--- src/rtl/lc4_wb_arbiter_ss.sv ---
// lc4_wb_arbiter_ss -- write-back arbiter for the dual-write-port register file.
//
// Pipes A and B own the two regfile write ports and pass straight through.
// Long-latency returns (port L) are queued in a DEPTH-entry FIFO and drain
// through whichever write port the pipes leave idle (A preferred, then B).
// Buffered L writes made stale by a younger pipe write to the same register
// are squashed, and o_pending reports registers with an outstanding L write.
//
// Ports:
//   clk, rst (sync, active-low), gwe (global write enable)
//   i_rd_A / i_wdata_A / i_we_A   pipe A write
//   i_rd_B / i_wdata_B / i_we_B   pipe B write
//   i_l_valid / i_l_rd / i_l_data L return; o_l_ready = FIFO not full
//   o_rf_*_A, o_rf_*_B            regfile write ports
//   o_pending                     bit r set when a valid entry targets r
//   o_count                       FIFO occupancy
module lc4_wb_arbiter_ss #(
  parameter int unsigned n     = 16,
  parameter int unsigned DEPTH = 4
) (
  input  logic                     clk,
  input  logic                     rst,
  input  logic                     gwe,
  input  logic [2:0]               i_rd_A,
  input  logic [n-1:0]             i_wdata_A,
  input  logic                     i_we_A,
  input  logic [2:0]               i_rd_B,
  input  logic [n-1:0]             i_wdata_B,
  input  logic                     i_we_B,
  input  logic                     i_l_valid,
  input  logic [2:0]               i_l_rd,
  input  logic [n-1:0]             i_l_data,
  output logic                     o_l_ready,
  output logic [2:0]               o_rf_rd_A,
  output logic [n-1:0]             o_rf_wdata_A,
  output logic                     o_rf_we_A,
  output logic [2:0]               o_rf_rd_B,
  output logic [n-1:0]             o_rf_wdata_B,
  output logic                     o_rf_we_B,
  output logic [7:0]               o_pending,
  output logic [$clog2(DEPTH):0]   o_count
);

  localparam int unsigned AW = $clog2(DEPTH);
  // DEPTH is a power of two, so "full" is the MSB alone.
  localparam logic [AW:0] FULL = {1'b1, {AW{1'b0}}};

  logic [2:0]    ent_rd   [DEPTH];
  logic [n-1:0]  ent_data [DEPTH];
  logic          ent_vld  [DEPTH];
  logic [AW-1:0] head, tail;
  logic [AW:0]   count;

  logic          kill     [DEPTH];
  logic          l_kill;
  logic          head_stale;
  logic          drain_A, drain_B, drain_we;
  logic          push, pop;

  always_comb begin
    for (int unsigned i = 0; i < DEPTH; i++) begin
      kill[i] = (i_we_A && (ent_rd[i] == i_rd_A)) ||
                (i_we_B && (ent_rd[i] == i_rd_B));
    end
    l_kill     = (i_we_A && (i_l_rd == i_rd_A)) || (i_we_B && (i_l_rd == i_rd_B));
    head_stale = (i_we_A && (ent_rd[head] == i_rd_A)) ||
                 (i_we_B && (ent_rd[head] == i_rd_B));

    o_l_ready = (count != FULL);
    drain_A   = (count != '0) && !i_we_A;
    drain_B   = (count != '0) && i_we_A && !i_we_B;
    // A squashed or stale head still pops, it just writes nothing.
    drain_we  = ent_vld[head] && !head_stale;
    push      = i_l_valid && o_l_ready;
    pop       = drain_A || drain_B;

    o_rf_rd_A    = drain_A ? ent_rd[head]   : i_rd_A;
    o_rf_wdata_A = drain_A ? ent_data[head] : i_wdata_A;
    o_rf_we_A    = drain_A ? drain_we       : i_we_A;
    o_rf_rd_B    = drain_B ? ent_rd[head]   : i_rd_B;
    o_rf_wdata_B = drain_B ? ent_data[head] : i_wdata_B;
    o_rf_we_B    = drain_B ? drain_we       : i_we_B;

    o_pending = '0;
    for (int unsigned i = 0; i < DEPTH; i++) begin
      if (ent_vld[i]) o_pending[ent_rd[i]] = 1'b1;
    end
    o_count = count;
  end

  always_ff @(posedge clk) begin
    if (!rst) begin
      head  <= '0;
      tail  <= '0;
      count <= '0;
      for (int unsigned i = 0; i < DEPTH; i++) ent_vld[i] <= 1'b0;
    end else if (gwe) begin
      for (int unsigned i = 0; i < DEPTH; i++) begin
        if (kill[i]) ent_vld[i] <= 1'b0;
      end
      // Popped slots are invalidated so o_pending only sees live entries.
      // head != tail whenever both push and pop occur, so no slot conflict.
      if (pop) begin
        ent_vld[head] <= 1'b0;
        head          <= head + 1'b1;
      end
      if (push) begin
        ent_rd[tail]   <= i_l_rd;
        ent_data[tail] <= i_l_data;
        ent_vld[tail]  <= !l_kill;
        tail           <= tail + 1'b1;
      end
      case ({push, pop})
        2'b10:   count <= count + 1'b1;
        2'b01:   count <= count - 1'b1;
        default: count <= count;
      endcase
    end
  end

endmodule

--- config.mk ---
export PLATFORM = asap7
export DESIGN_NAME = lc4_wb_arbiter_ss
export DESIGN_NICKNAME = d
export VERILOG_FILES = /design/src/rtl/lc4_wb_arbiter_ss.sv
export SDC_FILE = /design/constraint.sdc
export NUM_CORES = 1
export LEC_CHECK = 0
export ABC_AREA = 1
export BUFFER_PORTS_ARGS = -buffer_cell BUFx2_ASAP7_75t_R
export CAP_MARGIN = 20
export CORE_MARGIN = 1
export CORE_UTILIZATION = 40
export CORNER = TC
export DETAILED_ROUTE_END_ITERATION = 10
export GPL_TIMING_DRIVEN = 0
export HOLD_SLACK_MARGIN = 15.0
export MAX_ROUTING_LAYER = M5
export RECOVER_POWER = 100
export SYNTH_ARGS = -nofsm -noshare
export SYNTH_HDL_FRONTEND = slang
export SYNTH_SLANG_ARGS = --single-unit
export TNS_END_PERCENT = 50
--- constraint.sdc ---
# times in ps, capacitances in fF
create_clock -name clk -period 370 [get_ports clk]
set_input_delay 37 -clock clk [delete_from_list [all_inputs] [get_ports clk]]
set_output_delay 37 -clock clk [all_outputs]
set_load 3 [all_outputs]
-- After elaboration in Yosys (flattened, before gate mapping)
Memory sizes are Yosys's and may differ from the RTL's. A register that Yosys moved wholly into a read port is not among the register bits.
Cells that the tools add are included.
- register bits after elaboration: 7
- RAM bits: 80
- input port bits: 63
- logic and storage cells: 131
- memories: 3
- memory list (memory ; words ; width ; read ports ; clocked after Yosys merged registers in ; write ports ; RTL line ; RTL):
    ent_data ; 4 ; 16 ; 1 ; 1 ; 1 ; 49 ; logic [n-1:0] ent_data [DEPTH];
    ent_rd ; 4 ; 3 ; 5 ; 1 ; 1 ; 48 ; logic [2:0] ent_rd [DEPTH];
    ent_vld ; 4 ; 1 ; 5 ; 1 ; 6 ; 50 ; logic ent_vld [DEPTH];
- add/sub/neg operators: 4
- order comparisons: 8
- eq/ne operators: 15
- multiplexer cells: 54
- bitwise gates (word level): 7
- reduce and logical (&&, ||, !) cells: 37
- operator list (operator ; count):
    == test 3 bit ; 12
    2-to-1 mux 1 bit ; 35
    2-to-1 mux 16 bit ; 2
    2-to-1 mux 8 bit ; 4
    OR 8 bit ; 3
    logical AND 1 bit ; 21
    less-than comparator 3 x 4 -> 1 bit, second input constant ; 4
    demux 1 bit (select 3 bit) ; 4
    >= comparator 3 x 1 -> 1 bit, second input constant ; 4
    2-to-1 mux 2 bit ; 6
    logical OR 1 bit ; 7
    2-to-1 mux 3 bit ; 2
    one-hot mux 3 bit (2 select lines) ; 1
    AND reduction 2 bit ; 3
    adder 2 x 1 -> 2 bit, second input constant ; 2
    zero test 1 bit ; 4
    OR 1 bit ; 4
    adder 3 x 1 -> 3 bit, second input constant ; 1
    != test 3 bit, second input constant ; 1
    nonzero test 3 bit ; 1
    subtractor 3 x 1 -> 3 bit, second input constant ; 1
    == test 2 x 1 -> 1 bit, second input constant ; 1
    == test 2 bit, second input constant ; 1
    nonzero test 2 bit ; 1

-- Longest topological paths before layout
Gate-level depths: netlist (run 1).
- depth after elaboration: 11
- depth in mapped cells: 11
- mapped depth without buffers: 10

-- Worst setup path after synthesis (run 1)
OpenSTA, ideal clock, no wires.
- kind: register to output
- from: reg count[0] (netlist: o_count[0])
- to: out o_rf_rd_B[0]
- arrival time: 259.4 ps
- path slack: 73.6 ps
- stages on the path, launching flop included: 7
- path buffers: 2
- path through: DFFHQNx1 NAND2x2 NOR2x1 OR3x1 BUFx2 BUFx2 AO21x1
- cells in the longest elaborated chain, start to end: 4
- RTL lines (item ; RTL line ; RTL):
    start: declaration ; 52 ; logic [AW:0] count;
    start signal: assignment ; 114 ; 2'b10: count <= count + 1'b1;
    start signal: assignment ; 115 ; 2'b01: count <= count - 1'b1;
    start signal: assignment ; 116 ; default: count <= count;
    nonzero test 3 bit ; 71 ; drain_B = (count != '0) && i_we_A && !i_we_B;
    logical AND 1 bit (2 in series) ; 71 ;
    2-to-1 mux 3 bit ; 80 ; o_rf_rd_B = drain_B ? ent_rd[head] : i_rd_B;
    end: declaration ; 37 ; output logic [2:0] o_rf_rd_B,
No other way between the ends.

==> impl_metrics.env, run 1 <==
export IMPL_clock_tree_htree_level_count=3
export IMPL_antenna_cells=0
export IMPL_finalWorstPathRequiredPeriod_ps=379
export IMPL_die_w_um=16.4
export IMPL_mappedNetlistArea_um2=83.4
export IMPL_yosys_warnings=1
export IMPL_worst_ep_required_time_ps=333
export IMPL_die_area_um2=270
export IMPL_combined_area_of_the_multi_input_logic_cells_um2=51.0
export IMPL_powerDensity_nw_per_um2=12400
export IMPL_cap_viol_max_count=0
export IMPL_critical_path_slowest_cell="DFFHQNx1"
export IMPL_grt_first_pass_wirelength_um=3290
export IMPL_switching_share_pct=35.9
export IMPL_drt_wirelength_per_cell_um=2.17
export IMPL_grt_setup_unrepaired="yes"
export IMPL_area_delta_synth_final_pct=22.1
export IMPL_dr_total_vias=6744
export IMPL_firstDrtPassIters=4
export IMPL_routed_wl_um=2150
export IMPL_m3WireLength_um=1050
export IMPL_hold_class="input port to register"
export IMPL_grt_max_degree=16
export IMPL_syn_instance_count=709
export IMPL_number_of_antenna_violating_nets_in_the_routed_design=0
export IMPL_finalSetupViolCount=33
export IMPL_dp_slack_ps=10.9
export IMPL_cp_slowest_stage_delay_ps=70
export IMPL_start_util_pct=40.6
export IMPL_cts_root_buf="BUFx4"
export IMPL_synthesis_nets=772
export IMPL_area_sequential_um2=26.0
export IMPL_maximum_vdd_drop_v=0.00290
export IMPL_synth_seq_area_share_pct=31.1
export IMPL_io_pins=115
export IMPL_via_per_inst=6.82
export IMPL_insertion_delay_ps=67
export IMPL_wl_m2_um=870
export IMPL_maxClockFrequency_mhz=2640
export IMPL_placer_s_final_routability_congestion_estimate=0.648
export IMPL_ctsLongestPathBuffers=2
export IMPL_leakage_nw=91.7
export IMPL_final_net_count=941
export IMPL_highest_count_cells_in_the_layout_ignoring_fill_and_taps="AO21x1 (174), NOR2x1 (144), BUFx2 (140)"
export IMPL_critical_path_arrival_ps=342
export IMPL_worst_path_most_repeated_cell="NOR2x1"
export IMPL_drive_above_1_share_pct=37.1
export IMPL_power_internal_uw=811
export IMPL_run_status="finished with violations"
export IMPL_crit_type="register to output port"
export IMPL_worst_pin_slew_ps=67.0
export IMPL_final_hold_viol_count=0
export IMPL_tritoncts_num_sinks=89
export IMPL_crit_path_cell_trace="INVx2 > NOR2x1 > NOR2x1 > NOR2x1 > XOR2x2 > NOR2x1 > NAND2x1 > NAND2x1 > OAI21x1 > BUFx3"
export IMPL_globalRoute_totalOverflow=0
export IMPL_clock_skew_ps=4.50
export IMPL_tritoncts="done"
export IMPL_final_max_slew_violation_count=0
export IMPL_power_net_switching_uw=455
export IMPL_combinationalPowerShare_pct=48.2
export IMPL_global_route_usage_total_pct=12.8
export IMPL_seq_power_share_pct=38.0
export IMPL_clk_pin_slew_worst_paths_ps=28
export IMPL_postSynthRegisterBits=89
export IMPL_startpoint_type="register"
export IMPL_min_period_over_period_pct=102
export IMPL_most_common_cell_after_layout_fill_and_taps_aside="AO21x1"
export IMPL_drc=0
export IMPL_port_buffer_count=104
export IMPL_rows=53
export IMPL_hpwl_um=1600
export IMPL_worstSetupEndpointType="output port"
export IMPL_cts_made_buffers=9
export IMPL_worst_path_max_fanout=6
export IMPL_m4RoutedLength_um=159
export IMPL_std_cell_core_area_um2=206
export IMPL_headroom_to_the_max_slew_limit_pct=79.1
export IMPL_filler_cell_count=1101
export IMPL_power_share_clock_pct=13.9
export IMPL_die_y_um=16.4
export IMPL_highest_signal_layer="M5"
export IMPL_failing_checks="negative setup slack"
export IMPL_setup_tns_final_ps=-106
export IMPL_ys_types=29
export IMPL_drt_iter0_drc=110
export IMPL_setup_slack_ps=-9.07
export IMPL_synth_avg_cell_area_um2=0.118
export IMPL_via_count_of_the_first_global_routing_pass=6550
[cell families (layout without fill, tap and decap cells)]
kind of cell              Yosys count  after routing  synth area share (%)
and+or+nand+nor                   262            262                  29.0
AOI/OAI and AO/OA                 227            227                  25.5
buffers and inverters              97            271                  7.95
DFF                                89             89                  31.1
xor gates and xnor gates           34             34                  6.54
[through the flow]
stage               cell area [um2]  std cells  power, mW  hold WS [ps]  utilization, %
global placement               94.1        919       1.05          67.0            45.8
floorplan                      83.4        709      0.967          45.2               -
global route                    102        989       1.31          15.5            49.6
finish                          102        989       1.27          18.9            49.6
CTS                             102        987       1.26          15.6            49.5
detailed placement             94.1        919       1.06          67.4            45.8
[registers in the layout (all words and copies together), names as in the netlist, named ones only]
register,count
ent_data,64
ent_vld,4
head,2
o_count,3
ent_rd,12
tail,2
[routing by layer]
metal	up-vias	global-route usage [%]
M1	2692	-
M2	3618	22.3
M3	362	20.2
M4	72	2.47
M5	0	2.61
M6	0	-
M7	-	-
[repair_timing]
item	in CTS	in global routing
endpoints found under the setup margin	40	39
endpoints found under the hold margin	78	1
setup buffers	13	1
resized for setup	79	4
pin swaps	13	7
hold buffers	37	1
gates cloned	2	0
[critical path: cells and delay by family (launching register included)]
| kind | cells | cell delay, ps |
|---|---|---|
| AO/OA/AOI/OAI | 1 | 15 |
| flip-flops | 1 | 70 |
| XOR/XNOR | 1 | 37 |
| AND/OR/NAND/NOR | 6 | 98 |
| buffers and inverters | 2 | 54 |
[Yosys cell counts, drive strengths merged]
cell type    n  area share (%)
AOI21       12             1.7
BUF         58             5.8
XOR2        28             5.4
OAI22        1            0.17
OAI21       26             3.6
NAND3        2            0.38
OA21         3            0.37
XNOR2        6             1.2
OR3          1            0.10
NAND2       28             3.3
AND5         1            0.14
AND2        26             2.7
AND4        25             3.1
AND3        20             2.1
OA211        1            0.14
DFFHQN      89              31
OR2          1            0.10
AO21       184              19
OR4          8            0.98
NOR2       150              16
INV         39             2.1
[area by class of cell]
class	count	share of cell area, %
sequential	89	25.5
inverter	39	1.83
tap	106	3.03
timing repair buffer	158	12.1
clock buffer	12	1.33
clock inverter	4	0.401
buffer	58	5.82
multi-input combinational	523	50.0
[power by group through the flow]
stage	Sequential (mW)	Clock (mW)	Combinational [mW]
6_report	0.481	0.175	0.610
5_1_grt	0.485	0.186	0.634
4_1_cts	0.481	0.177	0.607
3_5_place_dp	0.494	0	0.565
3_3_place_gp	0.493	0	0.559
2_1_floorplan	0.489	0	0.478
[path summary, 6_finish.rpt]
path / start / endpoint / slack (ps) / depth (start not counted)
max: register / o_rf_we_A / -9 / 10
min: i_l_rd[0] / ent_rd[3][0] / 19 / 3
max reg2reg: o_count[1] / ent_data[3][5] / 74 / 10
min reg2reg: ent_data[3][3] / ent_data[3][3] / 70 / 2
(Power assumes the default switching activity.)
==> run 2: changes to the inputs <==
--- a/config.mk
+++ b/config.mk
@@ -5,9 +5,9 @@
 export SDC_FILE = /design/constraint.sdc
 export NUM_CORES = 1
 export LEC_CHECK = 0
-export ABC_AREA = 1
 export BUFFER_PORTS_ARGS = -buffer_cell BUFx2_ASAP7_75t_R
 export CAP_MARGIN = 20
+export CORE_ASPECT_RATIO = 1.1
 export CORE_MARGIN = 1
 export CORE_UTILIZATION = 40
 export CORNER = TC
@@ -19,4 +19,4 @@
 export SYNTH_ARGS = -nofsm -noshare
 export SYNTH_HDL_FRONTEND = slang
 export SYNTH_SLANG_ARGS = --single-unit
-export TNS_END_PERCENT = 50
+export TNS_END_PERCENT = 1
==> run 2 against run 1 <==
  * The run still ends with negative setup slack unresolved
  * Clock skew is 0.40 ps higher
  * Largest cell class unchanged
  * Clock power is 51% higher
  * Fmax is 0.55% higher
  * Routed wire length is 0.28% lower
  * Setup slack better by 2.1 ps
  * Worst hold slack better by 1.3 ps
  * Final cell count is 3.7% lower
  * Highest routed layer unchanged
==> impl_metrics.env, run 2 <==
export IMPL_run_status="finished with violations"
export IMPL_failing_checks="negative setup slack"
export IMPL_placer_s_final_routability_congestion_estimate=0.643
export IMPL_filler_cell_count=1104
export IMPL_die_w_um=15.7
export IMPL_final_net_count=900
export IMPL_drc=0
export IMPL_mappedNetlistArea_um2=82.1
export IMPL_port_buffer_count=107
export IMPL_antenna_cells=0
export IMPL_m3WireLength_um=1060
export IMPL_maximum_vdd_drop_v=0.00427
export IMPL_combinationalPowerShare_pct=37.0
export IMPL_final_max_slew_violation_count=0
export IMPL_worst_path_max_fanout=8
export IMPL_highest_signal_layer="M5"
export IMPL_dr_total_vias=6590
export IMPL_headroom_to_the_max_slew_limit_pct=79.9
export IMPL_grt_first_pass_wirelength_um=3290
export IMPL_ffs_w_async_s_r_synth_pct=0
export IMPL_drt_wirelength_per_cell_um=2.25
export IMPL_crit_type="register to output port"
export IMPL_yosys_area_top_type_share_pct=31.6
export IMPL_drive_above_1_share_pct=46.8
export IMPL_power_share_clock_pct=24.5
export IMPL_m4RoutedLength_um=163
export IMPL_finalWorstPathRequiredPeriod_ps=377
export IMPL_critical_path_slowest_cell="DFFHQNx1"
export IMPL_cts_made_buffers=9
export IMPL_syn_instance_count=676
export IMPL_largest_register_ffs=64
export IMPL_worst_ep_required_time_ps=333
export IMPL_worstSetupEndpointType="output port"
export IMPL_io_pins=115
export IMPL_synth_area_leader_cell="DFFHQNx1"
export IMPL_grt_setup_unrepaired="yes"
export IMPL_maxClockFrequency_mhz=2650
export IMPL_via_count_of_the_first_global_routing_pass=6247
export IMPL_largestRegisters="ent_data: 64 flops, ent_rd: 12 flops, ent_vld: 4 flops"
export IMPL_dp_slack_ps=30.2
export IMPL_combined_area_of_the_multi_input_logic_cells_um2=48.7
export IMPL_tritoncts="done"
export IMPL_die_area_um2=267
export IMPL_power_net_switching_uw=331
export IMPL_clk_pin_slew_worst_paths_ps=29
export IMPL_min_period_over_period_pct=102
export IMPL_start_util_pct=40.6
export IMPL_routed_wl_um=2150
export IMPL_number_of_antenna_violating_nets_in_the_routed_design=0
export IMPL_leakage_nw=95.8
export IMPL_synth_flop_cell="DFFHQNx1"
export IMPL_insertion_delay_ps=66
export IMPL_switching_share_pct=30.6
export IMPL_wl_m2_um=845
export IMPL_holdPathEnd="ent_rd[3][1]"
export IMPL_yosys_warnings=1
export IMPL_globalRoute_totalOverflow=0
export IMPL_rr_worst_depth=9
export IMPL_worst_pin_slew_ps=64.3
export IMPL_power_internal_uw=749
export IMPL_cp_slowest_stage_delay_ps=56
export IMPL_post_layout_total_power_mw=1.08
export IMPL_hp_start="i_l_rd[1]"
export IMPL_whs_path_depth=3
export IMPL_final_hold_viol_count=0
export IMPL_grt_max_degree=20
export IMPL_die_y_um=17.0
export IMPL_drt_iter0_drc=120
export IMPL_highest_count_cells_in_the_layout_ignoring_fill_and_taps="BUFx2 (160), AO21x1 (134), DFFHQNx1 (87)"
export IMPL_hpwl_um=1590
export IMPL_synth_avg_cell_area_um2=0.121
export IMPL_area_sequential_um2=26.0
export IMPL_rrSetupSlack_ps=46
export IMPL_startpoint_type="register"
export IMPL_postSynthRegisterBits=89
export IMPL_ys_top_cells_by_area="DFFHQNx1 (32%), AO21x1 (14%), NOR2x1 (8.0%), AND2x2 (6.4%), XOR2x2 (4.5%)"
export IMPL_most_common_cell_after_layout_fill_and_taps_aside="BUFx2"
export IMPL_clock_tree_htree_level_count=3
export IMPL_cap_viol_max_count=0
export IMPL_std_cell_core_area_um2=202
export IMPL_area_delta_synth_final_pct=22.6
export IMPL_crit_path_cell_trace="BUFx6f > BUFx12f > OA211x2 > AO21x2 > XOR2x2 > OR4x1 > AO31x2 > BUFx6f"
export IMPL_ys_types=34
export IMPL_seq_power_share_pct=38.5
export IMPL_global_route_usage_total_pct=12.8
export IMPL_max_flop_register="ent_data"
export IMPL_synth_seq_area_share_pct=31.6
export IMPL_clock_skew_ps=4.90
export IMPL_finalSetupViolCount=17
export IMPL_firstDrtPassIters=4
export IMPL_hold_worst_slack_ps=20.2
export IMPL_worstReg2RegStart="o_count[0]"
export IMPL_critical_path_arrival_ps=340
export IMPL_powerDensity_nw_per_um2=10700
export IMPL_tritoncts_num_sinks=89
export IMPL_cts_root_buf="BUFx4"
export IMPL_setup_slack_ps=-7.00
export IMPL_via_per_inst=6.92
export IMPL_cell_with_the_most_instances_after_synthesis="AO21x1"
export IMPL_synthesis_nets=739
export IMPL_ctsLongestPathBuffers=2
export IMPL_synth_cells_most_frequent="AO21x1 (136), DFFHQNx1 (89), NOR2x1 (75)"
export IMPL_hold_class="input port to register"
export IMPL_worst_path_most_repeated_cell="BUFx6f"
export IMPL_crit_reg2reg_capture="ent_data[2][14]"
export IMPL_rows=55
-- run 2: cell count changes in the layout (fill, tap and decap cells not counted), sizes merged, moves of 14 or more --
cell   previous run  this run
OR2               1        19
AND4             25        11
OA211             1        21
AO21            184       136
AND2             26        60
NOR2            150        75
-- run 2: area by class of cell --
cell class	count	area share (%)
Sequential cell	89	25.8
Multi-Input combinational cell	479	48.3
Clock inverter	3	0.507
Tap cell	110	3.19
Inverter	50	2.22
Timing Repair Buffer	152	11.3
Buffer	56	6.01
Clock buffer	13	2.65
-- run 2: power by group through the flow --
stage / Combinational (mW) / Clock [mW] / Sequential (mW)
2_1_floorplan: 0.307 / 0 / 0.426
3_3_place_gp: 0.375 / 0 / 0.428
3_5_place_dp: 0.378 / 0 / 0.429
4_1_cts: 0.398 / 0.267 / 0.416
5_1_grt: 0.416 / 0.275 / 0.419
6_report: 0.400 / 0.264 / 0.416
-- run 2: critical path, delay by kind of cell, from the launching register on --
| family | cells | cell delay [ps] |
|---|---|---|
| AND/OR/NAND/NOR | 1 | 39 |
| flip-flops | 1 | 56 |
| buffers and inverters | 3 | 65 |
| AO/OA/AOI/OAI | 3 | 84 |
| XOR/XNOR | 1 | 29 |
-- run 2: through the flow --
stage	TNS, ps	instances	area, um2	util [%]
detailed placement	0	893	93.1	46.1
floorplan	0	676	82.1	-
finish	-58.8	952	101	49.8
global route	-366	952	101	49.8
global placement	0	893	93.1	46.1
CTS	-65.3	952	101	49.8
-- run 2: cell families after synthesis --
| kind of cell | Yosys count | synth area share, % |
|---|---|---|
| and+or+nand+nor | 234 | 26.2 |
| xor gates and xnor gates | 39 | 7.62 |
| DFF | 89 | 31.6 |
| buffers and inverters | 108 | 9.30 |
| AOI/OAI and AO/OA | 206 | 25.2 |
-- run 2: what timing repair did --
action	in CTS	in global routing
setup buffers	9	0
resized for setup	37	6
hold endpoints to repair	69	0
hold buffers	36	0
pin swaps	4	1
endpoints found under the setup margin	40	37
-- run 2: worst max-delay path by stage --
stage	start	end	slack, ps	cells after the start
3_5_place_dp	o_count[1]	o_rf_wdata_A[13]	30	7
5_1_grt	register	o_rf_we_A	-18	8
3_3_place_gp	o_count[1]	o_rf_wdata_A[13]	36	7
4_1_cts	register	o_rf_we_B	-8	8
6_report	register	o_rf_we_B	-7	8
2_1_floorplan	register	o_rf_we_A	72	7
-- run 2: layer usage --
layer | global-route usage [%] | up-vias
M1 | - | 2587
M2 | 22.2 | 3539
M3 | 20.6 | 388
M4 | 2.26 | 76
M5 | 2.63 | 0
M6 | - | 0
M7 | - | -
==> run 3: changes to the inputs <==
--- a/config.mk
+++ b/config.mk
@@ -11,11 +11,13 @@
 export CORE_MARGIN = 1
 export CORE_UTILIZATION = 40
 export CORNER = TC
+export CTS_CLUSTER_SIZE = 40
 export DETAILED_ROUTE_END_ITERATION = 10
 export GPL_TIMING_DRIVEN = 0
 export HOLD_SLACK_MARGIN = 15.0
 export MAX_ROUTING_LAYER = M5
 export RECOVER_POWER = 100
+export SETUP_SLACK_MARGIN = 2.0
 export SYNTH_ARGS = -nofsm -noshare
 export SYNTH_HDL_FRONTEND = slang
 export SYNTH_SLANG_ARGS = --single-unit
==> run 3 against run 2 <==
  * Worst hold slack worse by 0.87 ps
  * Clock skew up 0.24 ps
  * Global-route usage about the same
  * The flow still finishes with violations (negative setup slack)
  * Sequential share of layout area up 0.15 points
  * Die area unchanged
==> impl_metrics.env, run 3 (synthesis gave the netlist of run 2 again) <==
export IMPL_seq_power_share_pct=38.5
export IMPL_leakage_nw=94.1
export IMPL_worst_path_most_repeated_cell="BUFx6f"
export IMPL_clock_skew_ps=5.14
export IMPL_drc=0
export IMPL_min_period_over_period_pct=102
export IMPL_tritoncts_num_sinks=89
export IMPL_largestRegisters="ent_data: 64 flops, ent_rd: 12 flops, ent_vld: 4 flops"
export IMPL_firstDrtPassIters=4
export IMPL_cap_viol_max_count=0
export IMPL_most_common_cell_after_layout_fill_and_taps_aside="BUFx2"
export IMPL_post_layout_total_power_mw=1.08
export IMPL_largest_register_ffs=64
export IMPL_dp_slack_ps=30.2
export IMPL_maximum_vdd_drop_v=0.00427
export IMPL_cts_root_buf="BUFx4"
export IMPL_switching_share_pct=30.6
export IMPL_drt_wirelength_per_cell_um=2.26
export IMPL_power_net_switching_uw=331
export IMPL_die_area_um2=267
export IMPL_place_inst=893
export IMPL_antenna_cells=0
export IMPL_worst_path_max_fanout=8
export IMPL_power_share_clock_pct=24.5
export IMPL_final_max_slew_violation_count=0
export IMPL_grt_setup_unrepaired="yes"
export IMPL_start_util_pct=40.6
export IMPL_critical_path_arrival_ps=340
export IMPL_routed_wl_um=2150
export IMPL_max_flop_register="ent_data"
export IMPL_rrSetupSlack_ps=-0.1
export IMPL_highest_count_cells_in_the_layout_ignoring_fill_and_taps="BUFx2 (165), AO21x1 (133), DFFHQNx1 (87)"
export IMPL_final_net_count=901
export IMPL_hpwl_um=1590
export IMPL_grt_first_pass_wirelength_um=3290
export IMPL_std_cell_core_area_um2=202
export IMPL_powerDensity_nw_per_um2=10800
export IMPL_cp_slowest_stage_delay_ps=56
export IMPL_power_internal_uw=749
export IMPL_clock_tree_htree_level_count=3
export IMPL_hold_worst_slack_ps=19.3
export IMPL_crit_buf_inv=3
export IMPL_crit_path_cell_trace="BUFx6f > BUFx12f > OA211x2 > AO21x2 > XOR2x2 > OR4x1 > AO31x2 > BUFx6f"
export IMPL_path_delay_family="compound AO/OA/AOI/OAI gates"
export IMPL_critical_path_slowest_cell="DFFHQNx1"
export IMPL_crit_type="register to output port"
export IMPL_finalWorstPathRequiredPeriod_ps=377
export IMPL_drive_above_1_share_pct=46.5
export IMPL_failing_checks="negative setup slack"
export IMPL_global_route_usage_total_pct=12.9
export IMPL_final_hold_viol_count=0
export IMPL_insertion_delay_ps=67
export IMPL_hold_class="input port to register"
export IMPL_placer_s_final_routability_congestion_estimate=0.643
export IMPL_maxClockFrequency_mhz=2650
export IMPL_worstSetupEndpointType="output port"
export IMPL_filler_cell_count=1110
export IMPL_run_status="finished with violations"
export IMPL_setup_slack_ps=-7.16
export IMPL_tritoncts="done"
export IMPL_io_pins=115
export IMPL_die_y_um=17.0
export IMPL_finish_cell_count_without_fillers=953
export IMPL_rows=55
export IMPL_cts_made_buffers=9
export IMPL_via_per_inst=6.97
export IMPL_finalSetupViolCount=17
export IMPL_layout_core_utilization_pct=49.5
export IMPL_area_delta_synth_final_pct=21.9
export IMPL_port_buffer_count=107
export IMPL_number_of_antenna_violating_nets_in_the_routed_design=0
export IMPL_die_w_um=15.7
export IMPL_combinationalPowerShare_pct=37.0
export IMPL_dr_total_vias=6639
export IMPL_worst_pin_slew_ps=64.8
export IMPL_grt_max_degree=20
export IMPL_ctsLongestPathBuffers=2
export IMPL_headroom_to_the_max_slew_limit_pct=79.8
export IMPL_clk_pin_slew_worst_paths_ps=30
export IMPL_startpoint_type="register"
export IMPL_globalRoute_totalOverflow=0
export IMPL_via_count_of_the_first_global_routing_pass=6254
export IMPL_worst_ep_required_time_ps=333
export IMPL_drt_iter0_drc=133
-- run 3: cell count changes in the layout (fill, tap and decap cells not counted), moves of 2 or more --
cell	delta
AND3x2	-2
BUFx6f	-5
AND3x1	+3
BUFx4f	+2
BUFx2	+5
-- run 3: worst paths after layout --
kind                     end      startpoint  depth (start not counted)
max                o_rf_we_B        register                          8
min             ent_rd[3][0]       i_l_rd[0]                          3
max reg2reg  ent_data[1][13]      o_count[0]                          9
min reg2reg   ent_data[2][6]  ent_data[2][6]                          2
-- run 3: power groups by stage --
stage	logic (mW)	registers (mW)	clock network, mW
global route	0.416	0.419	0.275
CTS	0.399	0.416	0.267
floorplan	0.307	0.426	0
detailed placement	0.378	0.429	0
global placement	0.375	0.428	0
finish	0.399	0.416	0.265
-- run 3: repair_timing --
item / in CTS / in global routing
pin swaps: 4 / 2
hold buffers: 36 / 0
resized for setup: 40 / 7
hold endpoints to repair: 69 / 0
endpoints found under the setup margin: 40 / 35
setup buffers: 9 / 0
-- run 3: through the flow --
stage	instance area [um2]	setup TNS, ps
floorplan	82.1	0
global placement	93.1	0
detailed placement	93.1	0
CTS	101	-65.3
global route	100	-554
finish	100	-60.9
-- run 3: worst register-to-register path, stage delays in order (launching register included) --
cell,delay (ps)
DFFHQNx2,72
BUFx2,31
NAND2x1,20
OA21x2,25
BUFx2,30
AND3x1,43
AND3x4,32
BUFx2,40
BUFx3,41
AO21x1,25
-- run 3: cell type report --
class                   instances  area (um2)  area share (%)
well taps                     110        3.21            3.20
flip-flops and latches         89        26.0            26.0
clock buffers                  13        2.67            2.67
inverters                      50        2.23            2.23
multi-input cells             479        48.5            48.4
plain buffers                  57        5.67            5.67
repair buffers                152        11.3            11.3
clock inverters                 3       0.510           0.510
-- run 3: metal layers --
| metal | vias to the layer above | routed length, um | global-route usage, % |
|---|---|---|---|
| M1 | 2589 | - | - |
| M2 | 3563 | 839 | 22.2 |
| M3 | 407 | 1070 | 20.7 |
| M4 | 80 | 169 | 2.26 |
| M5 | 0 | 74 | 2.63 |
| M6 | 0 | 0 | - |
| M7 | - | 0 | - |
